$ cat src/rtl/teclado_pkg.sv
// -----------------------------------------------------------------------------
// teclado_pkg
// Shared definitions for the keypad entry path: key codes produced by
// Driver_teclado, the highest decimal digit code, and the entry FSM state type.
// No ports (package).
// -----------------------------------------------------------------------------
package teclado_pkg;

   localparam logic [4:0] TECLA_BORRAR  = 5'd10;
   localparam logic [4:0] TECLA_LIMPIAR = 5'd14;
   localparam logic [4:0] TECLA_ENTER   = 5'd15;
   localparam logic [4:0] DIGITO_MAX    = 5'd9;

   typedef enum logic {
      EDICION = 1'b0,
      LISTO   = 1'b1
   } estado_t;

endpackage : teclado_pkg

$ cat src/rtl/registro_entrada_if.sv
// -----------------------------------------------------------------------------
// registro_entrada_if
// Bundles the key-event inputs and the entry/commit outputs of registro_entrada.
//   digito        : key code from Driver_teclado (5 bits)
//   cambio_digito : new-key indication, may stay high several cycles
//   ack           : consumer accepts valor
//   entrada       : live edit buffer, BCD, LSD in [3:0]
//   n_dig         : digits currently in the buffer
//   valor         : committed value, BCD
//   valido        : valor is valid, held until acked
//   desborde      : 1-cycle pulse when a digit is rejected (buffer full)
// Modports: master (key source + consumer side), slave (registro_entrada).
// -----------------------------------------------------------------------------
interface registro_entrada_if #(
   parameter int N_DIG = 4
);
   localparam int W  = 4 * N_DIG;
   localparam int NW = $clog2(N_DIG + 1);

   logic [4:0]    digito;
   logic          cambio_digito;
   logic          ack;
   logic [W-1:0]  entrada;
   logic [NW-1:0] n_dig;
   logic [W-1:0]  valor;
   logic          valido;
   logic          desborde;

   modport master (
      output digito, cambio_digito, ack,
      input  entrada, n_dig, valor, valido, desborde
   );

   modport slave (
      input  digito, cambio_digito, ack,
      output entrada, n_dig, valor, valido, desborde
   );

endinterface : registro_entrada_if

$ cat src/rtl/registro_entrada_detector_flanco.sv
// -----------------------------------------------------------------------------
// detector_flanco
// 1-bit rising-edge detector. flanco_o is high in the cycle where sig_i is high
// and its registered copy is still low, so a held level yields one event.
//   clk      : clock
//   rst_n    : asynchronous active-low reset
//   sig_i    : monitored level
//   flanco_o : rising-edge indication (combinational from sig_i)
// -----------------------------------------------------------------------------
module detector_flanco (
   input  logic clk,
   input  logic rst_n,
   input  logic sig_i,
   output logic flanco_o
);

   logic sig_q;

   always_ff @(posedge clk or negedge rst_n) begin
      if (!rst_n) begin
         sig_q <= 1'b0;
      end else begin
         sig_q <= sig_i;
      end
   end

   assign flanco_o = sig_i & ~sig_q;

endmodule : detector_flanco

$ cat src/rtl/registro_entrada.sv
// -----------------------------------------------------------------------------
// registro_entrada
// Keypad entry register downstream of Driver_teclado. Assembles a multi-digit
// BCD number from key events with backspace (10), clear (14, '*') and
// enter (15, '#'), and hands the committed value to a consumer through a
// valido/ack handshake.
//   clk     : system clock, rising edge
//   reset_n : asynchronous active-low reset
//   bus     : registro_entrada_if.slave (digito, cambio_digito, ack in;
//             entrada, n_dig, valor, valido, desborde out)
// Parameters: N_DIG (1..8 digits), TIMEOUT_CICLOS (idle cycles before
// auto-clear).
// Optional feature: define ENTRADA_TIMEOUT_EN to clear a partial entry after
// TIMEOUT_CICLOS idle cycles; without it TIMEOUT_CICLOS is unused.
// -----------------------------------------------------------------------------
module registro_entrada
   import teclado_pkg::*;
#(
   parameter int N_DIG          = 4,
   parameter int TIMEOUT_CICLOS = 50_000_000
) (
   input logic               clk,
   input logic               reset_n,
   registro_entrada_if.slave bus
);

   localparam int            W     = 4 * N_DIG;
   localparam int            NW    = $clog2(N_DIG + 1);
   localparam logic [NW-1:0] N_MAX = NW'(N_DIG);

   logic          evento;
   logic          es_digito, es_borrar, es_limpiar, es_enter;
   logic          enter_ok;
   logic          timeout_hit;

   estado_t       estado_q, estado_d;
   logic [W-1:0]  entrada_q, entrada_d;
   logic [NW-1:0] n_dig_q, n_dig_d;
   logic [W-1:0]  valor_q, valor_d;
   logic          desborde_q, desborde_d;

   detector_flanco u_flanco (
      .clk      (clk),
      .rst_n    (reset_n),
      .sig_i    (bus.cambio_digito),
      .flanco_o (evento)
   );

   // Key decode; codes 11-13 and 16-31 fall through all four and are ignored.
   assign es_digito  = evento && (bus.digito <= DIGITO_MAX);
   assign es_borrar  = evento && (bus.digito == TECLA_BORRAR);
   assign es_limpiar = evento && (bus.digito == TECLA_LIMPIAR);
   assign es_enter   = evento && (bus.digito == TECLA_ENTER);

   // ENTER only commits from EDICION with a non-empty buffer; in LISTO the key
   // is dropped (also when ack arrives in the same cycle).
   assign enter_ok = es_enter && (estado_q == EDICION) && (n_dig_q != '0);

`ifdef ENTRADA_TIMEOUT_EN
   localparam int            CW      = $clog2(TIMEOUT_CICLOS + 1);
   localparam logic [CW-1:0] CNT_FIN = CW'(TIMEOUT_CICLOS - 1);

   logic [CW-1:0] cnt_q, cnt_d;

   // Counts idle cycles while a partial entry exists; any event restarts it.
   always_comb begin
      cnt_d       = cnt_q;
      timeout_hit = 1'b0;
      if (evento || (n_dig_q == '0)) begin
         cnt_d = '0;
      end else if (cnt_q == CNT_FIN) begin
         timeout_hit = 1'b1;
         cnt_d       = '0;
      end else begin
         cnt_d = cnt_q + CW'(1);
      end
   end

   always_ff @(posedge clk or negedge reset_n) begin
      if (!reset_n) begin
         cnt_q <= '0;
      end else begin
         cnt_q <= cnt_d;
      end
   end
`else
   assign timeout_hit = 1'b0;
`endif

   // FSM: state register
   always_ff @(posedge clk or negedge reset_n) begin
      if (!reset_n) begin
         estado_q <= EDICION;
      end else begin
         estado_q <= estado_d;
      end
   end

   // FSM: next state
   always_comb begin
      estado_d = estado_q;
      case (estado_q)
         EDICION: if (enter_ok) estado_d = LISTO;
         LISTO:   if (bus.ack)  estado_d = EDICION;
         default:               estado_d = EDICION;
      endcase
   end

   // FSM: outputs
   always_comb begin
      bus.valido = (estado_q == LISTO);
   end

   // Edit buffer and commit register. timeout_hit is never set in an event
   // cycle, so the chain stays mutually exclusive.
   always_comb begin
      entrada_d  = entrada_q;
      n_dig_d    = n_dig_q;
      valor_d    = valor_q;
      desborde_d = 1'b0;
      if (es_digito) begin
         if (n_dig_q < N_MAX) begin
            entrada_d      = entrada_q << 4;
            entrada_d[3:0] = bus.digito[3:0];
            n_dig_d        = n_dig_q + NW'(1);
         end else begin
            desborde_d = 1'b1;
         end
      end else if (es_borrar) begin
         if (n_dig_q != '0) begin
            // Logical shift brings zero into the MSD.
            entrada_d = entrada_q >> 4;
            n_dig_d   = n_dig_q - NW'(1);
         end
      end else if (es_limpiar || timeout_hit) begin
         entrada_d = '0;
         n_dig_d   = '0;
      end else if (enter_ok) begin
         valor_d   = entrada_q;
         entrada_d = '0;
         n_dig_d   = '0;
      end
   end

   always_ff @(posedge clk or negedge reset_n) begin
      if (!reset_n) begin
         entrada_q  <= '0;
         n_dig_q    <= '0;
         valor_q    <= '0;
         desborde_q <= 1'b0;
      end else begin
         entrada_q  <= entrada_d;
         n_dig_q    <= n_dig_d;
         valor_q    <= valor_d;
         desborde_q <= desborde_d;
      end
   end

   assign bus.entrada  = entrada_q;
   assign bus.n_dig    = n_dig_q;
   assign bus.valor    = valor_q;
   assign bus.desborde = desborde_q;

endmodule : registro_entrada

$ cat src/flat_wrapper.sv
// flat-port wrapper written by rule: the top's interface ports become plain ports
module registro_entrada_flat import teclado_pkg::*;
#(
   parameter int N_DIG          = 4,
   parameter int TIMEOUT_CICLOS = 50_000_000
)
  (clk, reset_n, bus_digito, bus_cambio_digito, bus_ack, bus_entrada, bus_n_dig, bus_valor, bus_valido, bus_desborde);
  registro_entrada_if #(.N_DIG(N_DIG)) bus_i ();
  input logic clk;
  input logic reset_n;
  input wire logic [$bits(bus_i.digito)-1:0] bus_digito;
  input wire logic [$bits(bus_i.cambio_digito)-1:0] bus_cambio_digito;
  input wire logic [$bits(bus_i.ack)-1:0] bus_ack;
  output wire logic [$bits(bus_i.entrada)-1:0] bus_entrada;
  output wire logic [$bits(bus_i.n_dig)-1:0] bus_n_dig;
  output wire logic [$bits(bus_i.valor)-1:0] bus_valor;
  output wire logic [$bits(bus_i.valido)-1:0] bus_valido;
  output wire logic [$bits(bus_i.desborde)-1:0] bus_desborde;
  assign bus_i.digito = bus_digito;
  assign bus_i.cambio_digito = bus_cambio_digito;
  assign bus_i.ack = bus_ack;
  assign bus_entrada = bus_i.entrada;
  assign bus_n_dig = bus_i.n_dig;
  assign bus_valor = bus_i.valor;
  assign bus_valido = bus_i.valido;
  assign bus_desborde = bus_i.desborde;
  registro_entrada #(.N_DIG(N_DIG), .TIMEOUT_CICLOS(TIMEOUT_CICLOS)) u_core (.clk(clk), .reset_n(reset_n), .bus(bus_i));
endmodule
$ cat config.mk
export PLATFORM = ihp-sg13g2
export DESIGN_NAME = registro_entrada_flat
export DESIGN_NICKNAME = d
export VERILOG_FILES = /design/src/rtl/teclado_pkg.sv /design/src/rtl/registro_entrada_if.sv /design/src/rtl/registro_entrada_detector_flanco.sv /design/src/rtl/registro_entrada.sv /design/src/flat_wrapper.sv
export SDC_FILE = /design/constraint.sdc
export NUM_CORES = 1
export LEC_CHECK = 0
export CORE_UTILIZATION = 55
export DETAILED_ROUTE_END_ITERATION = 8
export DONT_BUFFER_PORTS = 1
export GPL_ROUTABILITY_DRIVEN = 0
export PLACE_DENSITY_LB_ADDON = 0.2
export SYNTH_ARGS = -nofsm -noshare
export SYNTH_HDL_FRONTEND = slang
export SYNTH_SLANG_ARGS = --single-unit
$ cat constraint.sdc
create_clock -name clk -period 1.5 [get_ports clk]
set_clock_uncertainty 0.2 [all_clocks]
set_input_delay 0.15 -clock clk [delete_from_list [all_inputs] [get_ports clk]]
set_output_delay 0.15 -clock clk [all_outputs]
set_load 0.02 [all_outputs]
$ cat ihp-sg13g2_excerpts/config.mk
# Excerpt of ihp-sg13g2/config.mk
# The design's config.mk overrides what is set with ?=.
export DONT_USE_CELLS += \
sg13g2_lgcp_1 \
sg13g2_sighold \
sg13g2_slgcp_1 \
sg13g2_dfrbp_2
export MIN_ROUTING_LAYER    ?= Metal2
export MAX_ROUTING_LAYER    ?= Metal5
$ cat ihp-sg13g2_excerpts/tech.lef
# Excerpt of ihp-sg13g2/lef/sg13g2_tech.lef
LAYER Metal1
  TYPE ROUTING ;
  DIRECTION HORIZONTAL ;
  PITCH 0.42 ;
  WIDTH 0.16 ;
END Metal1
LAYER Metal2
  TYPE ROUTING ;
  DIRECTION VERTICAL ;
  PITCH 0.48 ;
  WIDTH 0.20 ;
END Metal2
LAYER Metal3
  TYPE ROUTING ;
  DIRECTION HORIZONTAL ;
  PITCH 0.42 ;
  WIDTH 0.20 ;
END Metal3
LAYER Metal4
  TYPE ROUTING ;
  DIRECTION VERTICAL ;
  PITCH 0.48 ;
  WIDTH 0.20 ;
END Metal4
LAYER Metal5
  TYPE ROUTING ;
  DIRECTION HORIZONTAL ;
  PITCH 0.42 ;
  WIDTH 0.20 ;
END Metal5
# Excerpt of ihp-sg13g2/lef/sg13g2_stdcell.lef
SITE CoreSite
  CLASS CORE ;
  SIZE 0.48 BY 3.78 ;
END CoreSite
$ cat ihp-sg13g2_excerpts/setRC.tcl
# Excerpt of ihp-sg13g2/setRC.tcl
# Resistance in kohm and capacitance in pF, per um of wire. Final timing uses extracted values instead.
set_layer_rc -layer Metal2 -resistance 2.53519E-03 -capacitance 1.69121E-04
set_layer_rc -layer Metal3 -resistance 1.54329E-03 -capacitance 1.82832E-04
set_layer_rc -layer Metal4 -resistance 6.31424E-04 -capacitance 1.66454E-04
set_layer_rc -layer Metal5 -resistance 6.84051E-04 -capacitance 8.57431E-05
set_wire_rc -signal -resistance 2.07259E-03 -capacitance 1.73072E-04
set_wire_rc -clock -resistance 2.48603E-03 -capacitance 1.44812E-04
$ cat ihp-sg13g2_excerpts/cells.lib
/* An excerpt, not the whole library; the values are those that the flow read. It holds, for a
   selection of cell families, the type with the most total area after synthesis (run 1). Some cells
   of the worst setup path after layout (run 1) are included. Delay tables are given for some arcs
   of that path, cut to the rows and columns near its slews and loads. Where several tables fit an
   arc's edges, the slowest sets its delay; tables that set no delay on this path are left out.
   Other cells, attributes and tables are omitted. */
/* ihp-sg13g2/lib/sg13g2_stdcell_typ_1p20V_25C.lib */
library (sg13g2_stdcell_typ_1p20V_25C) {
  delay_model : table_lookup;
  capacitive_load_unit (1,pf);
  leakage_power_unit : "1pW";
  time_unit : "1ns";
  voltage_unit : "1V";
  nom_temperature : 25;
  nom_voltage : 1.2;
  operating_conditions (sg13g2_stdcell_typ_1p20V_25C) {
    process : 1;
    temperature : 25;
    voltage : 1.2;
  }
  lu_table_template (TIMING_DELAY_7x7ds1) {
    variable_1 : input_net_transition;
    variable_2 : total_output_net_capacitance;
  }
  cell (sg13g2_a22oi_1) {
    area : 10.8486;
    cell_leakage_power : 138.865;
    pin (Y) {
      direction : "output";
      function : "!((A1*A2)+(B1*B2))";
      max_capacitance : 0.3;
    }
    pin (A1) {
      direction : "input";
      capacitance : 0.00310361;
    }
    pin (A2) {
      direction : "input";
      capacitance : 0.00309569;
    }
    pin (B1) {
      direction : "input";
      capacitance : 0.00303787;
    }
    pin (B2) {
      direction : "input";
      capacitance : 0.00301539;
    }
  }
  cell (sg13g2_and2_1) {
    area : 9.072;
    pin (X) {
      direction : "output";
      function : "(A*B)";
      max_capacitance : 0.3;
      timing () {
        related_pin : "B";
        timing_sense : positive_unate;
        timing_type : combinational;
        cell_rise (TIMING_DELAY_7x7ds1) {
          index_1 ("0.0186, 0.0966");
          index_2 ("0.001, 0.0234, 0.039");
          values ( \
            "0.0708644, 0.139707, 0.183297", \
            "0.101782, 0.171414, 0.21506" \
          );
        }
      }
    }
    pin (A) {
      direction : "input";
      capacitance : 0.00254256;
    }
    pin (B) {
      direction : "input";
      capacitance : 0.00253612;
    }
  }
  cell (sg13g2_and3_1) {
    area : 12.7008;
    pin (X) {
      direction : "output";
      function : "(A*B*C)";
      max_capacitance : 0.3;
      timing () {
        related_pin : "B";
        timing_sense : positive_unate;
        timing_type : combinational;
        cell_rise (TIMING_DELAY_7x7ds1) {
          index_1 ("0.0186, 0.0966, 0.174");
          index_2 ("0.001, 0.0234");
          values ( \
            "0.0991048, 0.174572", \
            "0.129781, 0.205969", \
            "0.152556, 0.230409" \
          );
        }
      }
    }
    pin (A) {
      direction : "input";
      capacitance : 0.00253572;
    }
    pin (B) {
      direction : "input";
      capacitance : 0.00251441;
    }
    pin (C) {
      direction : "input";
      capacitance : 0.00252248;
    }
  }
  cell (sg13g2_and3_2) {
    area : 12.7008;
    pin (X) {
      direction : "output";
      function : "(A*B*C)";
      max_capacitance : 0.6;
      timing () {
        related_pin : "B";
        timing_sense : positive_unate;
        timing_type : combinational;
        cell_rise (TIMING_DELAY_7x7ds1) {
          index_1 ("0.0966, 0.174");
          index_2 ("0.001, 0.0468");
          values ( \
            "0.153584, 0.242931", \
            "0.179479, 0.270298" \
          );
        }
      }
    }
    pin (A) {
      direction : "input";
      capacitance : 0.00255446;
    }
    pin (B) {
      direction : "input";
      capacitance : 0.00252396;
    }
    pin (C) {
      direction : "input";
      capacitance : 0.00252784;
    }
  }
  cell (sg13g2_buf_2) {
    area : 9.072;
    pin (X) {
      direction : "output";
      function : "A";
      max_capacitance : 0.6;
      timing () {
        related_pin : "A";
        timing_sense : positive_unate;
        timing_type : combinational;
        cell_rise (TIMING_DELAY_7x7ds1) {
          index_1 ("0.0186, 0.0966");
          index_2 ("0.0468, 0.078");
          values ( \
            "0.126202, 0.169967", \
            "0.164723, 0.20844" \
          );
        }
      }
    }
    pin (A) {
      direction : "input";
      capacitance : 0.00261926;
    }
  }
  cell (sg13g2_buf_8) {
    area : 23.5872;
    cell_leakage_power : 692.69;
    pin (X) {
      direction : "output";
      function : "A";
      max_capacitance : 2.4;
    }
    pin (A) {
      direction : "input";
      capacitance : 0.00856578;
    }
  }
  cell (sg13g2_dfrbpq_1) {
    area : 48.9888;
    cell_leakage_power : 510.516;
    pin (Q) {
      direction : "output";
      function : "IQ";
      max_capacitance : 0.3;
      timing () {
        related_pin : "CLK";
        timing_sense : non_unate;
        timing_type : rising_edge;
        cell_fall (TIMING_DELAY_7x7ds1) {
          index_1 ("0.0186, 0.0966, 0.174");
          index_2 ("0.001, 0.0234, 0.039");
          values ( \
            "0.154285, 0.209118, 0.243731", \
            "0.191894, 0.246853, 0.281603", \
            "0.217177, 0.272107, 0.306819" \
          );
        }
      }
    }
    pin (CLK) {
      direction : "input";
      capacitance : 0.00276968;
    }
    pin (D) {
      direction : "input";
      capacitance : 0.00141962;
    }
    pin (RESET_B) {
      direction : "input";
      capacitance : 0.00508666;
    }
    ff (IQ,IQN) {
      clear : "RESET_B'";
      clocked_on : "CLK";
      next_state : "D";
    }
  }
  cell (sg13g2_inv_1) {
    area : 5.4432;
    cell_leakage_power : 63.0032;
    pin (Y) {
      direction : "output";
      function : "!(A)";
      max_capacitance : 0.3;
    }
    pin (A) {
      direction : "input";
      capacitance : 0.00286745;
    }
  }
  cell (sg13g2_mux2_1) {
    area : 18.144;
    cell_leakage_power : 246.339;
    pin (X) {
      direction : "output";
      function : "(!S*A0)+(S*A1)";
      max_capacitance : 0.3;
    }
    pin (A0) {
      direction : "input";
      capacitance : 0.00278055;
    }
    pin (A1) {
      direction : "input";
      capacitance : 0.00288461;
    }
    pin (S) {
      direction : "input";
      capacitance : 0.00505031;
    }
  }
  cell (sg13g2_mux2_2) {
    area : 19.9584;
    pin (X) {
      direction : "output";
      function : "(!S*A0)+(S*A1)";
      max_capacitance : 0.6;
      timing () {
        related_pin : "S";
        timing_sense : negative_unate;
        timing_type : combinational;
        when : "(A0 * !A1)";
        cell_fall (TIMING_DELAY_7x7ds1) {
          index_1 ("0.0966, 0.174");
          index_2 ("0.001, 0.0468");
          values ( \
            "0.193317, 0.272163", \
            "0.214624, 0.293276" \
          );
        }
      }
    }
    pin (A0) {
      direction : "input";
      capacitance : 0.00277208;
    }
    pin (A1) {
      direction : "input";
      capacitance : 0.00287527;
    }
    pin (S) {
      direction : "input";
      capacitance : 0.00504218;
    }
  }
  cell (sg13g2_nor2_2) {
    area : 10.8864;
    pin (Y) {
      direction : "output";
      function : "!(A+B)";
      max_capacitance : 0.3;
      timing () {
        related_pin : "B";
        timing_sense : negative_unate;
        timing_type : combinational;
        cell_rise (TIMING_DELAY_7x7ds1) {
          index_1 ("0.0186, 0.0966");
          index_2 ("0.001, 0.0234");
          values ( \
            "0.0310609, 0.0993172", \
            "0.0515849, 0.133242" \
          );
        }
      }
    }
    pin (A) {
      direction : "input";
      capacitance : 0.00580332;
    }
    pin (B) {
      direction : "input";
      capacitance : 0.00560432;
    }
  }
}
### Cells and area after synthesis (run 1), for the excerpt's cell types

Cells by type:

| library cell | number | area (sq um) |
|---|---|---|
| dfrbpq_1 | 38 | 1861.6 |
| mux2_1 | 26 | 471.7 |
| mux2_2 | 6 | 119.8 |
| a22oi_1 | 11 | 119.3 |
| buf_8 | 4 | 94.3 |
| inv_1 | 14 | 76.2 |
| and2_1 | 7 | 63.5 |
| and3_1 | 3 | 38.1 |
| and3_2 | 1 | 12.7 |
| nor2_2 | 1 | 10.9 |
| buf_2 | 1 | 9.1 |
| other types (18) | 37 | 388.3 |
| total | 149 | 3265.5 |

### Cell delays on the worst setup path of the routed design (run 1)

Extracted parasitics: loads include the wires, and delays are computed at the effective capacitance, not at the whole load.

| launch | value |
|---|---|
| kind | reg2reg |
| launch clock arrival | 0.2262 ns |

Arcs:

| library cell | arc | edges | wire delay to the input (ns) | slew at the input (ns) | fanout | load (pF) | arc delay (ns) | output arrival (ns) |
|---|---|---|---|---|---|---|---|---|
| dfrbpq_1 | CLK to Q | rise to fall | 0.0000 | 0.0456 | 1 | 0.0093 | 0.1875 | 0.4137 |
| nor2_2 | B to Y | fall to rise | 0.0002 | 0.0373 | 5 | 0.0206 | 0.0984 | 0.5123 |
| and3_2 | B to X | rise to rise | 0.0002 | 0.1016 | 4 | 0.0190 | 0.1904 | 0.7029 |
| and2_1 | B to X | rise to rise | 0.0002 | 0.0631 | 2 | 0.0068 | 0.1064 | 0.8095 |
| and3_1 | B to X | rise to rise | 0.0000 | 0.0412 | 3 | 0.0186 | 0.1675 | 0.9770 |
| buf_2 | A to X | rise to rise | 0.0002 | 0.0915 | 8 | 0.0518 | 0.1687 | 1.1459 |
| mux2_2 | S to X | rise to fall | 0.0005 | 0.1122 | 1 | 0.0040 | 0.2028 | 1.3492 |

| at the end point | value |
|---|---|
| arrival | 1.3493 ns |
| data required time | 1.4037 ns |
| slack | 0.0544 ns |

==> results of run 1 <==
-- registers in the layout, indices dropped and copies added (netlist names) --
register	count
u_core.bus.entrada	16
u_core.bus.n_dig	3
u_core.bus.desborde	1
u_core.u_flanco.sig_q	1
u_core.bus.valor	16
u_core.bus.valido	1
-- stage by stage --
step / cells / power, mW / hold slack, ns
after floorplan: 149 / 1.51 / -0.0178
after CTS: 170 / 1.99 / -0.175
after global routing: 172 / 2.06 / 0.0234
after global placement: 153 / 1.53 / -0.0166
after detailed placement: 153 / 1.53 / -0.0167
final: 172 / 1.99 / 0.0197
-- worst max-delay path, cell delays in order (launching register included) --
cell and delay (ns):
dfrbpq_1 0.19, nor2_2 0.10, and3_2 0.19, and2_1 0.11, and3_1 0.17, buf_2 0.17, mux2_2 0.20
-- cells in the final DEF (no fill, tap or decap), types with 2 or more instances in the layout --
| master | count |
|---|---|
| a21oi_1 | 4 |
| a22oi_1 | 11 |
| and2_1 | 7 |
| and3_1 | 3 |
| buf_1 | 7 |
| buf_2 | 2 |
| buf_4 | 10 |
| buf_8 | 2 |
| dfrbpq_1 | 37 |
| dlygate4sd3_1 | 6 |
| inv_1 | 16 |
| mux2_1 | 26 |
| mux2_2 | 6 |
| nand2_1 | 3 |
| nand2b_1 | 4 |
| nand3_1 | 4 |
| nor2_1 | 2 |
| nor3_1 | 2 |
| o21ai_1 | 5 |
| or2_1 | 2 |
-- area by class of cell --
class	instances	area share [%]
clock buffers	9	3.70
inverters	14	2.16
multi-input cells	89	33.0
flip-flops and latches	38	52.7
repair buffers	20	8.16
clock inverters	2	0.308
-- kinds of logic (layout without fill, tap and decap cells) --
logic type	Yosys count	after routing	share of synthesized area [%]
multiplexers	32	32	18.1
AO/OA/AOI/OAI	21	21	6.54
flip-flops	38	38	57.0
AND/OR/NAND/NOR	36	36	11.0
buffers and inverters	22	45	7.33
-- per-layer routing --
layer   vias up  global-route usage (%)  part of all wire [%]
Metal5        -                       0                     0
Metal4        0                       0                   2.2
Metal3       27                    9.05                    42
Metal2      548                    18.4                    56
Metal1      596                       -                     -
-- power by group --
group          internal [mW]  switching, mW  total, mW
registers               1.40         0.0209       1.42
logic                 0.0515         0.0703      0.122
clock network          0.224          0.223      0.447
total                   1.68          0.314       1.99
-- worst paths after layout --
path	startpoint	end
max in group asynchronous	reset_n	u_core.bus.valor[5]
max reg2reg	u_core.u_flanco.sig_q	u_core.bus.valor[5]
min	bus_digito[3]	u_core.bus.entrada[2]
min in group asynchronous	reset_n	u_core.bus.entrada[0]
max	u_core.u_flanco.sig_q	u_core.bus.valor[5]
min reg2reg	u_core.bus.valor[14]	u_core.bus.valor[14]
-- timing repair --
item,CTS,global route
hold buffers,6,2
setup buffers,0,0
setup endpoints to repair,0,8
gates resized for setup,0,3
hold endpoints to repair,46,38
==> summary.md, run 1 <==
| Metric | Value |
|---|---|
| Static leakage | 164 nW |
| Well Taps | 0 |
| Failing checks | max-fanout violations |
| Status | finished with violations |
| # setup viols final | 0 |
| Total CTS buffers | 9 |
| Die Area | ~13000 sq um |
| Worst slew margin | 91.7% |
| Total number of vias | 1171 |
| Via density | 6.81 |
| Initial antenna violation count | 0 |
| Syn_nets | between 150 and 200 |
| Total Neg Setup Slack | 0 ns |
| Core area | 5810 sq um |
| Top cell type's share of synthesized area | a little under three fifths |
| H-tree depth | 3 |
| Reg2reg path depth | 6 |
| Metal2 Wirelength | between 3 and 4 mm |
| Post-synthesis register bit count | 38 |
| Seq. cell area | 1860 sq um |
| Count leader, synth | dfrbpq_1 |
| Fin worst setup slack | 0.0545 ns |
| Routed WL | 5.53 mm |
| WL Metal3 | 2.33 mm |
| Top cells by area, synth | dfrbpq_1 (57%), mux2_1 (14%), mux2_2 (3.7%) |
| WS Path Type | flop to flop |
| Drc violations | 0 |
| Chip height | 112 um |
| Routed length per placed instance | 32.2 um |
| Worst EP arrival | 1.35 ns |
| Final instance area | 3530 sq um |
| Flop-to-flop setup slack | 0.05 ns |
| Metal4 WL post-DR | ~120 um |
| PortBufs | 0 |
| Final Hold Fails | 0 |
| Synth warnings | 1 |
| DR iter-0 viols | 77 |
| Commonest cells post-synth | dfrbpq_1 (38), mux2_1 (26), inv_1 (14) |
| Mapped Cells | between 100 and 150 |
| Antenna-violating nets left | 0 |
| N_diodes | 0 |
| Clock transition at path regs | 0.05 ns |
| Placed instance area | 3230 sq um |
| Ports | 46 |
| Layout Area Growth over Synthesis | 8.22% |
| Fin crit share | between 90% and 100% |
| Startpoint types | flop |
| Worst ir drop on vdd | 6140 uV |
| PwrDens | around 560 nW/um^2 |
| Tightest Pin Transition | 0.208 ns |
| Final Net Count | 181 |
| Die width | around 110 um |
| HPWL Detailed | 3.96 mm |
| Post-synthesis sequential area ratio | 57.0% |
| Fin crit period | 1.45 ns |
| Top_reg_cell synth | dfrbpq_1 |
| Num rows | 20 |
| Max-slew violations | 0 |
| RSZ-0062 raised after global routing | no |
| Critical-path maximum fanout | 8 |
| Clock buffer depth | 2 |
| Worst Path Required | 1.40 ns |
| Netlist cell types | 29 |
| Vias in the first global route | 1202 |
| Worst skew pair latency | 0.23 ns |
| Cell Area, Synth | 3270 sq um |
| Root buf cell | buf_4 |
| First-pass GRT wire length | about 8.7 mm |
| Crit. End Element | flop |
| GR Util All Layers | under 10% |
| Share of cells above drive strength 1 | 15.1% |
| Synth area leader | dfrbpq_1 |
| Clock sinks | 38 |
| Max-fanout violation count | 1 |
| CTS tree | built |
| Mean post-synth cell area | approximately 22 sq um |
| Multi-input gate area | 1160 sq um |
| End-of-flow core utilization | 60.9% |
| Max frequency | 692 MHz |
| Pre-CTS setup slack | 0.0775 ns |
| Max Cap Viol | 0 |
| Initial Util | between 50 and 60% |
| Fillers | 285 |
| Tightest Hold Check Type | input pin to flop |
| DRT Pass-1 Iters | 4 |
| Hold Path Depth | 4 |
| GRT overflow | 0 |
| Largest net degree at the start of global routing | 39 |
Note: power is estimated with default switching activity, not from simulation.
==> run 2: changes to the inputs <==
--- a/config.mk
+++ b/config.mk
@@ -6,6 +6,7 @@
 export NUM_CORES = 1
 export LEC_CHECK = 0
 export CORE_UTILIZATION = 55
+export CTS_BUF_LIST = sg13g2_buf_8
 export DETAILED_ROUTE_END_ITERATION = 8
 export DONT_BUFFER_PORTS = 1
 export GPL_ROUTABILITY_DRIVEN = 0
==> run 2 against run 1 <==
The run still ends with max-fanout violations unresolved; via count did not move; clock-buffer cell count did not move; combinational power barely moved; die area did not move; global-route usage rose by 0.067 points; wire length rose by 0.13%; critical path type unchanged; largest cell class unchanged.
==> summary.md, run 2 (same netlist as run 1, synthesis figures left out) <==
| Metric | Value |
|---|---|
| Hold Path Origin | bus_digito[1] |
| DRT Pass-1 Iters | 4 |
| Internal | 1.90 mW |
| GRT overflow | 0 |
| First-pass GRT wire length | 8.76 mm |
| Core area | between 5000 and 6000 sq um |
| Crit. Startpoint | u_core.u_flanco.sig_q |
| Switching power | about 350 uW |
| Initial antenna violation count | 0 |
| Worst path bufs/invs | 1 |
| Die Area | 12600 sq um |
| Final Hold Fails | 0 |
| DR top layer | Metal4 |
| Critical path's top delay family | simple AND/OR/NAND/NOR gates |
| Initial Util | 56.3% |
| Total Neg Setup Slack | 0 ns |
| Metal4 WL post-DR | 185 um |
| Max frequency | 706 MHz |
| Pre-CTS setup slack | just under 0.08 ns |
| Max-slew violations | 0 |
| Crit. End Element | flop |
| CP Depth | 6 |
| Metal2 Wirelength | 3.02 mm |
| Clock transition at path regs | 0.03 ns |
| Layout Area Growth over Synthesis | 10.3% |
| Finished Layout Cells | 171 |
| DR iter-0 viols | 65 |
| # setup viols final | 0 |
| Worst EP arrival | 1.27 ns |
| Tightest Pin Transition | 0.217 ns |
| GR Util All Layers | 6.63% |
| Ports | 46 |
| Failing checks | max-fanout violations |
| Slowest cell delay on critical path | about 0.20 ns |
| HPWL Detailed | 3.96 mm |
| Clock network fraction of design power | 31.2% |
| Via density | 6.85 |
| Fin worst setup slack | 0.0836 ns |
| Worst slew margin | approximately nine tenths |
| N_diodes | 0 |
| Root buf cell | buf_8 |
| Max-fanout violation count | 1 |
| Final Net Count | 180 |
| Sequential power share | 63.5% |
| Startpoint types | flop |
| Most common cell after layout, fill and taps aside | dfrbpq_1 |
| Chip height | 112 um |
| Antenna-violating nets left | 0 |
| Well Taps | 0 |
| RSZ-0062 raised after global routing | no |
| Critical-path maximum fanout | 8 |
| Gate power share | 5.3% |
| PortBufs | 0 |
| Worst Path Required | 1.35 ns |
| Worst skew pair latency | 0.17 ns |
| Clock buffer depth | 2 |
| Switching share of power | between 15 and 20% |
| Num rows | 20 |
| Total CTS buffers | 9 |
| Hold Path Depth | 3 |
| Max Cap Viol | 0 |
| Worst ir drop on vdd | 7170 uV |
| CTS tree | built |
| Routed WL | 5.54 mm |
| Routed length per placed instance | between 30 and 40 um |
| Crit-path cells | nor2_2 -> and3_2 -> and2_1 -> and3_1 -> buf_2 -> mux2_2 |
| Die width | 112 um |
| Largest net degree at the start of global routing | 39 |
| PwrDens | 625 nW/um^2 |
| Drc violations | 0 |
| Tightest Hold Check Type | input pin to flop |
| R2R Path Start | u_core.u_flanco.sig_q |
| Fin crit share | 94.4% |
| Reg2reg path depth | 6 |
| WS Path Type | flop to flop |
| Commonest cells after routing, fill and taps aside | dfrbpq_1 (37), mux2_1 (26), inv_1 (16) |
| Total number of vias | 1171 |
| Share of cells above drive strength 1 | 15.2% |
| Setup Fix Bufs, Post-CTS | 0 |
| Static leakage | 162 nW |
| H-tree depth | 3 |
| Status | finished with violations |
| Critical path's slowest cell | mux2_2 |
| Vias in the first global route | 1205 |
| WL Metal3 | 2.33 mm |
| Clock sinks | 38 |
| Placed cells | 153 |
| Fin crit period | 1.42 ns |
[run 2: changes by cell type in the layout (fill, tap and decap cells not counted), sizes merged]
cell	previous run	this run
dlygate4sd2	1	0
[run 2: metrics by stage]
step	utilization, %	hold WS [ns]	instance area (sq um)	power, mW
3_3_place_gp	55.6	-0.0166	3230	1.53
3_5_place_dp	55.6	-0.0167	3230	1.53
5_1_grt	62.0	0.0194	3600	2.32
6_report	62.0	0.0130	3600	2.25
4_1_cts	60.8	-0.115	3530	2.25
2_1_floorplan	-	-0.0178	3270	1.51
[run 2: worst paths after layout]
kind | to | slack [ns]
min | u_core.bus.entrada[1] | 0.01
min in group asynchronous | u_core.bus.valor[12] | 0.43
max reg2reg | u_core.bus.valor[5] | 0.08
max | u_core.bus.valor[5] | 0.08
max in group asynchronous | u_core.bus.valor[5] | 0.64
min reg2reg | u_core.bus.valor[14] | 0.18
[run 2: layout make-up]
class	instances	area, sq um
Fill cell	283	2200
Inverter	14	76.2
Clock buffer	9	212
Sequential cell	38	1860
Clock inverter	2	10.9
Timing Repair Buffer	19	274
Multi-Input combinational cell	89	1160
[run 2: power groups by stage]
stage	clock [mW]	sequential (mW)	combinational, mW
CTS	0.720	1.43	0.100
finish	0.703	1.43	0.119
floorplan	0	1.46	0.0538
global route	0.757	1.43	0.133
global placement	0	1.44	0.0910
detailed placement	0	1.44	0.0929
[run 2: per-layer routing]
metal	vias to the layer above	global-route usage, %
Metal2	542	18.3
Metal3	33	9.34
Metal4	0	0
Metal1	596	-
Metal5	-	0
[run 2: timing repair]
item	CTS	global route
gates resized for setup	0	2
hold buffers	5	2
endpoints found under the hold margin	42	38
endpoints found under the setup margin	0	6
[run 2: worst min-delay path, stage by stage]
cell     delay, ns
a22oi_1       0.05
inv_1         0.03
mux2_1        0.09
==> run 3: changes to the inputs <==
--- a/config.mk
+++ b/config.mk
@@ -5,6 +5,7 @@
 export SDC_FILE = /design/constraint.sdc
 export NUM_CORES = 1
 export LEC_CHECK = 0
+export ABC_AREA = 1
 export CORE_UTILIZATION = 55
 export CTS_BUF_LIST = sg13g2_buf_8
 export DETAILED_ROUTE_END_ITERATION = 8
==> run 3 against run 2 <==
The flow still finishes with violations (max-fanout violations); synthesized cell count increased by 47%; fmax rose by 0.11%; synthesized area grew 4.7%; register-to-register slack barely moved; clock power fell by 0.7%; worst setup slack better by 0.0016 ns; clock-buffer cell count stayed put; combinational power about the same; core utilization grew 5.0 points; via count up 28%; largest cell class unchanged; highest routed layer unchanged.
==> summary.md, run 3 <==
| Metric | Value |
|---|---|
| HPWL Detailed | 4.73 mm |
| Slowest cell delay on critical path | 0.19 ns |
| Worst ir drop on vdd | ~3300 uV |
| Top cells by area, synth | dfrbpq_1 (54%), nand2_1 (20%), mux2_1 (6.4%) |
| Gate power share | around 5.3% |
| Mapped Cells | 219 |
| Max Cap Viol | 0 |
| Final Net Count | 269 |
| Layout Area Growth over Synthesis | 16.0% |
| Crit-path cells | nor2_1 -> nand2_2 -> nor3_2 -> buf_2 -> nor2_1 -> nand2_2 -> nand2_2 -> buf_2 -> nand2_1 -> nand2_1 |
| Initial antenna violation count | 0 |
| Drc violations | 0 |
| Worst slew margin | approximately nine tenths |
| Synth area leader | dfrbpq_1 |
| First-pass GRT wire length | 9.72 mm |
| Top_reg_cell synth | dfrbpq_1 |
| Commonest cells after routing, fill and taps aside | nand2_1 (93), dfrbpq_1 (38), buf_1 (22) |
| Total Neg Setup Slack | 0 ns |
| Tightest Pin Transition | ~0.27 ns |
| Synth warnings | 1 |
| Cell Area, Synth | 3420 sq um |
| Post-synthesis sequential area ratio | a little over half |
| DR iter-0 viols | 72 |
| Worst skew pair latency | 0.17 ns |
| Count leader, synth | nand2_1 |
| Total design power | approximately 2.2 mW |
| Core area | 5910 sq um |
| Sequential power share | 63.4% |
| Mean post-synth cell area | 15.6 sq um |
| Critical path's slowest cell | dfrbpq_1 |
| Fin crit period | 1.41 ns |
| Antenna-violating nets left | 0 |
| Static leakage | 141 nW |
| H-tree depth | 3 |
| Total CTS buffers | 9 |
| Syn_nets | 228 |
| PwrDens | approximately 560 nW/um^2 |
| XOR/XNOR share of the synthesized area | less than 1% |
| Via density | 5.76 |
| Die width | 114 um |
| Worst Path Required | ~1.3 ns |
| CTS tree | built |
| Post-synthesis compound-gate area fraction | 2.02% |
| Tightest Hold Check Type | input pin to flop |
| Max-slew violations | 0 |
| Crit. End Element | flop |
| Root buf cell | buf_8 |
| Placed cells | 230 |
| Internal | 1.89 mW |
| Chip height | 114 um |
| Switching share of power | 15.3% |
| Routed WL | 6.27 mm |
| End-of-flow core utilization | 67.1% |
| # setup viols final | 0 |
| Critical-path maximum fanout | 7 |
| Clock sinks | 38 |
| Commonest cells post-synth | nand2_1 (94), dfrbpq_1 (38), nand3_1 (21) |
| Critical path's top delay family | simple AND/OR/NAND/NOR gates |
| Simple-gate share of the synthesized area | 33.2% |
| CP dominant cell by count | nand2_2 |
| Vias in the first global route | 1471 |
| Initial Util | 57.8% |
| Most common cell after layout, fill and taps aside | nand2_1 |
| PortBufs | 0 |
| Total number of vias | between 1000 and 1500 |
| Post-synthesis register bit count | 38 |
| Clock network fraction of design power | a little under a third |
| Routed length per placed instance | 24.1 um |
| Share of cells above drive strength 1 | 9.23% |
| Switching power | 339 uW |
| Max-fanout violation count | 1 |
| N_diodes | 0 |
| WS Path Type | flop to flop |
| Final Hold Fails | 0 |
| Largest net degree at the start of global routing | 39 |
| Metal2 Wirelength | 3.22 mm |
| WL Metal3 | slightly below 3 mm |
| Main combinational cell family by area after synthesis | simple AND/OR/NAND/NOR gates |
| Num rows | 20 |
| Status | finished with violations |
| GR Util All Layers | 7.06% |
| Pre-CTS setup slack | 0.0590 ns |
| Fin worst setup slack | ~0.085 ns |
| Top cell type's share of synthesized area | 54.5% |
| RSZ-0062 raised after global routing | no |
| Max frequency | between 700 and 800 MHz |
| DRT Pass-1 Iters | 4 |
| Startpoint types | flop |
| Die Area | 13000 sq um |
| Worst EP arrival | 1.26 ns |
| Final instance area | around 4000 sq um |
| Fin crit share | between 90% and 100% |
| Worst path bufs/invs | 2 |
| Clock transition at path regs | 0.03 ns |
| Netlist cell types | 19 |
| Clock buffer depth | 2 |
| Metal4 WL post-DR | about 130 um |
| Placed instance area | 3480 sq um |
| Failing checks | max-fanout violations |
| Ports | 46 |
| Finished Layout Cells | 260 |
| Mux share of post-synthesis cell area | 6.37% |
| Well Taps | 0 |
| Hold_ws | 0.0220 ns |
| GRT overflow | 0 |
-- run 3: cell count changes in the layout (fill, tap and decap cells not counted), moves of 4 or more --
cell     before  now
buf_1         7   22
a22oi_1      11    0
inv_1        16   12
a21oi_1       4    0
mux2_1       26   12
nand3_1       4   21
nor2_1        2   15
mux2_2        6    0
and2_1        7    0
nand2_1       3   93
-- run 3: power by group through the flow --
stage	sequential [mW]	combinational [mW]	clock, mW
2_1_floorplan	1.43	0.0539	0
3_3_place_gp	1.42	0.0785	0
3_5_place_dp	1.42	0.0841	0
4_1_cts	1.41	0.0944	0.713
5_1_grt	1.41	0.129	0.750
6_report	1.41	0.117	0.698
-- run 3: kinds of logic after synthesis --
kind of cell | Yosys count
AO/OA/AOI/OAI | 7
flip-flops | 38
buffers and inverters | 17
multiplexers | 12
XOR/XNOR | 1
AND/OR/NAND/NOR | 144
-- run 3: cell type report --
cell class	count	area, sq um
inverter	11	61.7
fill	301	1950
timing repair buffer	36	381
multi-input combinational	164	1440
sequential	38	1860
clock inverter	2	10.9
clock buffer	9	212
-- run 3: worst reg2reg max path: stages (launching register included) --
cell	delay, ns
dfrbpq_1	0.19
nor2_1	0.08
nand2_2	0.09
nor3_2	0.16
buf_2	0.13
nor2_1	0.04
nand2_2	0.05
nand2_2	0.11
buf_2	0.14
nand2_1	0.04
nand2_1	0.07
-- run 3: repair_timing --
action | CTS | global route
endpoints found under the setup margin | 0 | 26
setup buffers | 0 | 10
hold buffers | 6 | 3
hold endpoints to repair | 44 | 39
gates resized for setup | 0 | 4
-- run 3: worst paths after layout --
kind,start,to,slack [ns],cells after the start
min in group asynchronous,reset_n,u_core.bus.valor[11],0.43,2
max in group asynchronous,reset_n,u_core.bus.valor[0],0.64,2
max reg2reg,u_core.u_flanco.sig_q,u_core.bus.entrada[12],0.09,10
min,bus_digito[1],u_core.bus.valor[11],0.02,4
min reg2reg,u_core.bus.n_dig[2],u_core.bus.n_dig[2],0.14,2
max,u_core.u_flanco.sig_q,u_core.bus.entrada[12],0.09,10
-- run 3: routing by layer --
metal	share of wire [%]	global-route usage, %
Metal2	51	17.8
Metal4	2.1	0.0750
Metal3	46	11.1
Metal5	0	0
